==> config.mk <==
export PLATFORM = asap7
export DESIGN_NAME = rf_arbiter
export DESIGN_NICKNAME = d
export VERILOG_FILES = /design/src/rtl/rf_arbiter.sv
export SDC_FILE = /design/constraint.sdc
export NUM_CORES = 1
export LEC_CHECK = 0
export CORE_MARGIN = 1.5
export CORE_UTILIZATION = 45
export CORNER = BC
export CTS_CLUSTER_DIAMETER = 5
export CTS_CLUSTER_SIZE = 28
export DETAILED_ROUTE_END_ITERATION = 10
export DONT_BUFFER_PORTS = 1
export GPL_TIMING_DRIVEN = 0
export SYNTH_ARGS = -nofsm -noshare
export SYNTH_HDL_FRONTEND = slang
export SYNTH_SLANG_ARGS = --single-unit
==> constraint.sdc <==
# times in ps, capacitances in fF
create_clock -name clk -period 270 [get_ports clk]
set_input_delay 27 -clock clk [delete_from_list [all_inputs] [get_ports clk]]
set_output_delay 27 -clock clk [all_outputs]
set_load 1 [all_outputs]
==> src/rtl/rf_arbiter.sv <==
// rf_arbiter: two-port round-robin arbiter in front of the 16x8 display
// register file. After reset or a clear request it sweeps every entry to
// zero before granting any access.
//
// Handshake: a port raises {x}_req with we/addr/wdata valid and holds them
// until {x}_gnt is seen high; the transfer happens on the rising edge where
// req and gnt are both high. Reads return {x}_rdata with a one-cycle
// {x}_rvalid pulse in the following cycle.
module rf_arbiter #(
    parameter int AW = 4,
    parameter int DW = 8
) (
    input  logic          clk,
    input  logic          rst,
    input  logic          clr_req,
    input  logic          a_req,
    input  logic          a_we,
    input  logic [AW-1:0] a_addr,
    input  logic [DW-1:0] a_wdata,
    input  logic          b_req,
    input  logic          b_we,
    input  logic [AW-1:0] b_addr,
    input  logic [DW-1:0] b_wdata,
    output logic          a_gnt,
    output logic          b_gnt,
    output logic          a_rvalid,
    output logic [DW-1:0] a_rdata,
    output logic          b_rvalid,
    output logic [DW-1:0] b_rdata,
    output logic          rf_we,
    output logic [AW-1:0] rf_addr,
    output logic [DW-1:0] rf_din,
    input  logic [DW-1:0] rf_dout,
    output logic          init_busy
);

    typedef enum logic {ST_INIT = 1'b0, ST_RUN = 1'b1} state_t;

    state_t        state_q, state_d;
    logic [AW-1:0] cnt_q, cnt_d;
    // 1 when B holds the most recent grant, so A wins the next tie.
    logic          last_b_q, last_b_d;
    logic          a_rvalid_q, a_rvalid_d;
    logic          b_rvalid_q, b_rvalid_d;
    logic [DW-1:0] a_rdata_q, a_rdata_d;
    logic [DW-1:0] b_rdata_q, b_rdata_d;

    // Sweep/arbitration decode, datapath mux and next-state computation.
    always_comb begin
        state_d    = state_q;
        cnt_d      = cnt_q;
        last_b_d   = last_b_q;
        a_rvalid_d = 1'b0;
        b_rvalid_d = 1'b0;
        a_rdata_d  = a_rdata_q;
        b_rdata_d  = b_rdata_q;
        a_gnt      = 1'b0;
        b_gnt      = 1'b0;
        rf_we      = 1'b0;
        rf_addr    = '0;
        rf_din     = '0;
        init_busy  = 1'b0;

        if (rst) begin
            // Everything is gated off; the flops are cleared in always_ff.
            init_busy = 1'b1;
        end else begin
            case (state_q)
                ST_INIT: begin
                    // Zeroing sweep: requests and clr_req wait for RUN.
                    init_busy = 1'b1;
                    rf_we     = 1'b1;
                    rf_addr   = cnt_q;
                    cnt_d     = cnt_q + AW'(1);
                    if (cnt_q == {AW{1'b1}}) begin
                        state_d = ST_RUN;
                    end
                end
                default: begin
                    if (clr_req) begin
                        // Clear beats any request; the request stays pending.
                        state_d = ST_INIT;
                        cnt_d   = '0;
                    end else begin
                        a_gnt = a_req && (!b_req || last_b_q);
                        b_gnt = b_req && !a_gnt;
                        if (a_gnt) begin
                            rf_we    = a_we;
                            rf_addr  = a_addr;
                            rf_din   = a_wdata;
                            last_b_d = 1'b0;
                            if (!a_we) begin
                                a_rvalid_d = 1'b1;
                                a_rdata_d  = rf_dout;
                            end
                        end else if (b_gnt) begin
                            rf_we    = b_we;
                            rf_addr  = b_addr;
                            rf_din   = b_wdata;
                            last_b_d = 1'b1;
                            if (!b_we) begin
                                b_rvalid_d = 1'b1;
                                b_rdata_d  = rf_dout;
                            end
                        end
                    end
                end
            endcase
        end
    end

    // State, sweep counter, fairness pointer and registered read returns.
    always_ff @(posedge clk) begin
        if (rst) begin
            state_q    <= ST_INIT;
            cnt_q      <= '0;
            last_b_q   <= 1'b1;
            a_rvalid_q <= 1'b0;
            b_rvalid_q <= 1'b0;
            a_rdata_q  <= '0;
            b_rdata_q  <= '0;
        end else begin
            state_q    <= state_d;
            cnt_q      <= cnt_d;
            last_b_q   <= last_b_d;
            a_rvalid_q <= a_rvalid_d;
            b_rvalid_q <= b_rvalid_d;
            a_rdata_q  <= a_rdata_d;
            b_rdata_q  <= b_rdata_d;
        end
    end

    assign a_rvalid = a_rvalid_q;
    assign b_rvalid = b_rvalid_q;
    assign a_rdata  = a_rdata_q;
    assign b_rdata  = b_rdata_q;

endmodule

Word level (Yosys, flattened, before mapping)
Cells that the tools add are included.

Add/sub/neg operators: 1. Eq/ne operators: 2. Mux-type cells: 32. Bitwise gates (word level): 6. Reductions and logical operators: 11.

Operators by type and width (number): $mux 8 (5); $mux 4 (7); $mux 1 (20); $not 1->1 (6); $reduce_and 5->1 (1); $reduce_or 5->1 (1); $add 4x1->4 const B (1); $eq 4x4->1 const B (1); $reduce_and 4->1 (1); $reduce_or 4->1 (1); $reduce_and 3->1 (1); $logic_and 1x1->1 (2); $logic_not 1->1 (2); $ne 2x2->1 const B (1); $reduce_bool 2->1 (1); $logic_or 1x1->1 (1).

Register bits: 24. Output and inout bits: 34. Word-level logic and storage cells: 59.

Logic depth before layout (Yosys ltp)
Depth after elaboration: 10. Mapped depth: 6. Gate-level depth less buffers: 4.

Worst setup path after synthesis
OpenSTA, ideal clock, no wires.

Path type: register to output. Start point: reg state_q. End point: out rf_addr[1]. Data arrival time: 154.0 ps. Required time: 243.0 ps. Slack: 89.0 ps. Stages on the path, launching flop included: 6. Path buffers: 1. Cell sequence: DFFHQNx1 -> NOR2x2 -> OA211x2 -> BUFx3 -> AO32x1 -> AO21x1.

Cells in the longest elaborated chain, start to end: 2.

Ends and longest elaborated chain: from (decl) (RTL line 39) `state_t state_q, state_d;`; from (signal assigned) (RTL line 123) `state_q <= state_d;`; $mux 4 (RTL line 68) `case (state_q)`; $mux 4 (RTL line 64) `if (rst) begin`; to (decl) (RTL line 31) `output logic [AW-1:0] rf_addr,`.

Every way passes these cells.

Worst setup path in the final report
Ends and elaborated chain as after synthesis.

==> out/metrics.csv <==
stage,metric,value,unit
worst_setup_path,CP cell instances,NOR2x2 -> OA211x2 -> BUFx3 -> AO32x1 -> AO21x1,
placed_design,hpwl dp,388.6,um
clock_tree,TritonCTS clock tree,done,
sta,"Slew Viols, Final",0,
sta,Hold Slack,4.000,ps
clock_tree,Clock Pin Slew Worst Setup and Hold Paths,29,ps
global_route,largest net degree at the start of global routing,13,
floorplanning,Die ar.,88.25,um^2
synth,Synth Flop Type,DFFHQNx1,
sta,fin crit period,234.5,ps
global_route,grt ovf,0,
route,final WL,473,um
clock_tree,Num Clock Sinks,24,
worst_setup_path,Setup CP Type,reg2out,
synth,"Async S/R FF share, synth",0,%
synth,compound-gate portion of the synthesized area,27.81,%
synth,top post-synthesis cells by count,"INVx1, DFFHQNx1, AO21x1",
floorplanning,# rows,23,
power,total power,0.2147,mW
route,Post-DRT Antenna Nets,0,
power,sequential power share,63.9,%
synth,adder-cell share of the synthesized area,0,%
worst_setup_path,CP Data Arrival Time,207,ps
synth,cell with the most instances after synthesis,INVx1,
placed_design,port bufs,0,
route,# DRC,0,
layout,Antenna Cells,0,
sta,Max-slew headroom,82.81,%
synth,simple-gate share of the synthesized area,20.29,%
floorplanning,Horiz. Die Dim,9.394,um
sta,period utilisation layout,86.85,%
power,NetSw,0.05517,mW
global_route,GRT Total Usage,6.388,%
worst_setup_path,Worst Path Buf+Inv,1,
synth,YS warnings,1,
route,DR vias/cell,6.876,
synth,Post-Syn Area,18.40,um^2
synth,"Seq/Total Area, Yosys",38.03,%
sta,RSZ-0062 raised after global routing,false,
worst_setup_path,"Req. time, crit path",243,ps
synth,Yosys cell types,25,
synth,post-synth top area share,38.03,%
floorplanning,Core Area,39.57,um^2
route,DRT Pass-1 Iters,4,
power,VDD IR max,2.816,mV
power,Power Density,10410,mW/mm^2
power,Comb power frac,10.2,%
layout,share of cells above drive strength 1,26.83,%
global_route,first-pass GRT wire length,705,um
sta,clock skew,2.905,ps
clock_tree,CTS Buf Count,3,
floorplanning,initial core utilization,46.50,%
route,Via Count,1444,
worst_setup_path,crit path launch type,flip-flop,
placed_design,routability cong.,0.5019,
sta,final hold vios,0,
synth,largest family of logic cells by synthesized area,compound AO/OA/AOI/OAI gates,
floorplanning,I/O Pins,73,
worst_setup_path,crit-path max FO,10,
job,Max-Cap Viols,0,
placed_design,placed inst area,19.74,um^2
synth,post-synthesis xor/xnor area fraction,1.743,%
worst_setup_path,critical path's largest stage delay,56,ps
power,total leakage power,13.08,nW
layout,Final nets,205,
synth,Synth area leader,DFFHQNx1,
clock_tree,Root Buffer,BUFx2,
floorplanning,Die Span Y,9.394,um
sta,Setup TNS,0,ps
layout,Layout area overhead,12.04,%
outcome,status,"finished, final reports clean",
worst_setup_path,critical path's slowest cell,DFFHQNx1,
worst_setup_path,"delay-heaviest family, CP",compound AO/OA/AOI/OAI gates,
power,clock power share,25.9,%
synth,main area contributors after synthesis,"DFFHQNx1, AO21x1, AO32x1",
synth,Post-Syn Instances,152,
hold_path,worst hold path class,in2reg,
route,Routed WL per cell,2.252,um
global_route,vias in the first global route,1399,
synth,Synth Area per Inst,0.1211,um^2
sta,final setup fails,0,
clock_tree,Max Root-Sink Buffers,2,
power,Sw Share,25.70,%
clock_tree,post-CTS sizing,0,
clock_tree,worst skew pair latency,36,ps
clock_tree,H-tree level count,1,
worst_setup_path,Crit. End Element,output pin,
sta,slew at the pin closest to its max-slew limit,55.00,ps
route,initial drt markers,40,
synth,Syn Nets,191,
layout,final design instance area without fill,20.62,um^2
layout,final core occ,52.10,%
synth,number of synthesized register bits,24,
power,internal power,0.1595,mW
sta,f_max,4265,MHz
## power groups by stage
stage / Sequential [mW] / Combinational, mW / Clock (mW)
floorplan: 0.142 / 0.0158 / 0
global placement: 0.143 / 0.0171 / 0
detailed placement: 0.143 / 0.0175 / 0
CTS: 0.137 / 0.0219 / 0.0563
global route: 0.137 / 0.0228 / 0.0583
finish: 0.137 / 0.0218 / 0.0556
## sequential cells by signal, indices dropped and copies added (netlist names)
register and count:
state_q 1, a_rvalid 1, b_rvalid 1, a_rdata 8, cnt_q 4, b_rdata 8, last_b_q 1
## worst min-delay path, cell delays in order
cell and delay (ps):
INVx1 3, AO32x1 11, AND2x2 13
## per-stage QoR
step	setup slack, ps	instances
2_1_floorplan	88.98	152
3_3_place_gp	79.95	198
3_5_place_dp	77.49	198
4_1_cts	34.82	210
5_1_grt	27.73	210
6_report	35.51	210
## final cells by class
class	instances	area (um^2)
Inverter	29	1.268
Sequential cell	24	6.998
Tap cell	46	1.341
Fill cell	214	18.95
Multi-Input combinational cell	89	9.171
Timing Repair Buffer	9	0.6561
Buffer	10	0.9623
Clock buffer	3	0.2187
## repair_timing
| action | in CTS | in global routing |
|---|---|---|
| setup buffers | 0 | 0 |
| hold buffers | 9 | 0 |
| endpoints found under the hold margin | 20 | 0 |
## worst paths after layout
check	start	endpoint	slack, ps	cells past startpoint
setup / recovery	state_q	rf_addr[1]	36	5
hold / removal	clr_req	cnt_q[2]	4	3
setup reg to reg	state_q	a_rdata[6]	95	6
hold reg to reg	cnt_q[3]	cnt_q[3]	48	2
## cells by family after synthesis
family	after synthesis
simple gates	39
buf+inv	39
xor+xnor	2
compound gates	48
flops	24
## layer usage
layer | wire [um] | GRT usage, % | vias to the layer above | share of wire, %
M1 | - | - | 555 | -
M2 | 144 | 11.37 | 714 | 30
M3 | 216 | 12.70 | 123 | 46
M4 | 62 | 3.562 | 52 | 13
M5 | 49 | 3.789 | 0 | 10
M6 | 0 | 0 | 0 | 0
M7 | 0 | 0 | - | 0
## cell usage in the layout, fill, tap and decap left out
master    netlist  layout
AOI21x1         3       3
BUFx3           1       1
AO221x1         2       2
INVx1          29      29
OR3x1           4       4
AND3x1          3       3
XOR2x2          1       1
NAND2x1         4       4
DFFHQNx1       24      24
OA211x2        10      10
AND2x2          3       3
XNOR2x2         1       1
NOR2x2          1       1
AND4x1          9       9
AO21x1         20      20
NOR2x1         10      10
AO222x2         1       1
AO32x1         11      11
AND2x4          1       1
OR2x2           2       2
OR4x1           1       1
NAND2x2         1       1
OA21x2          1       1
BUFx2           6      18
BUFx6f          3       3
Note: power is estimated with default switching activity, not from simulation.
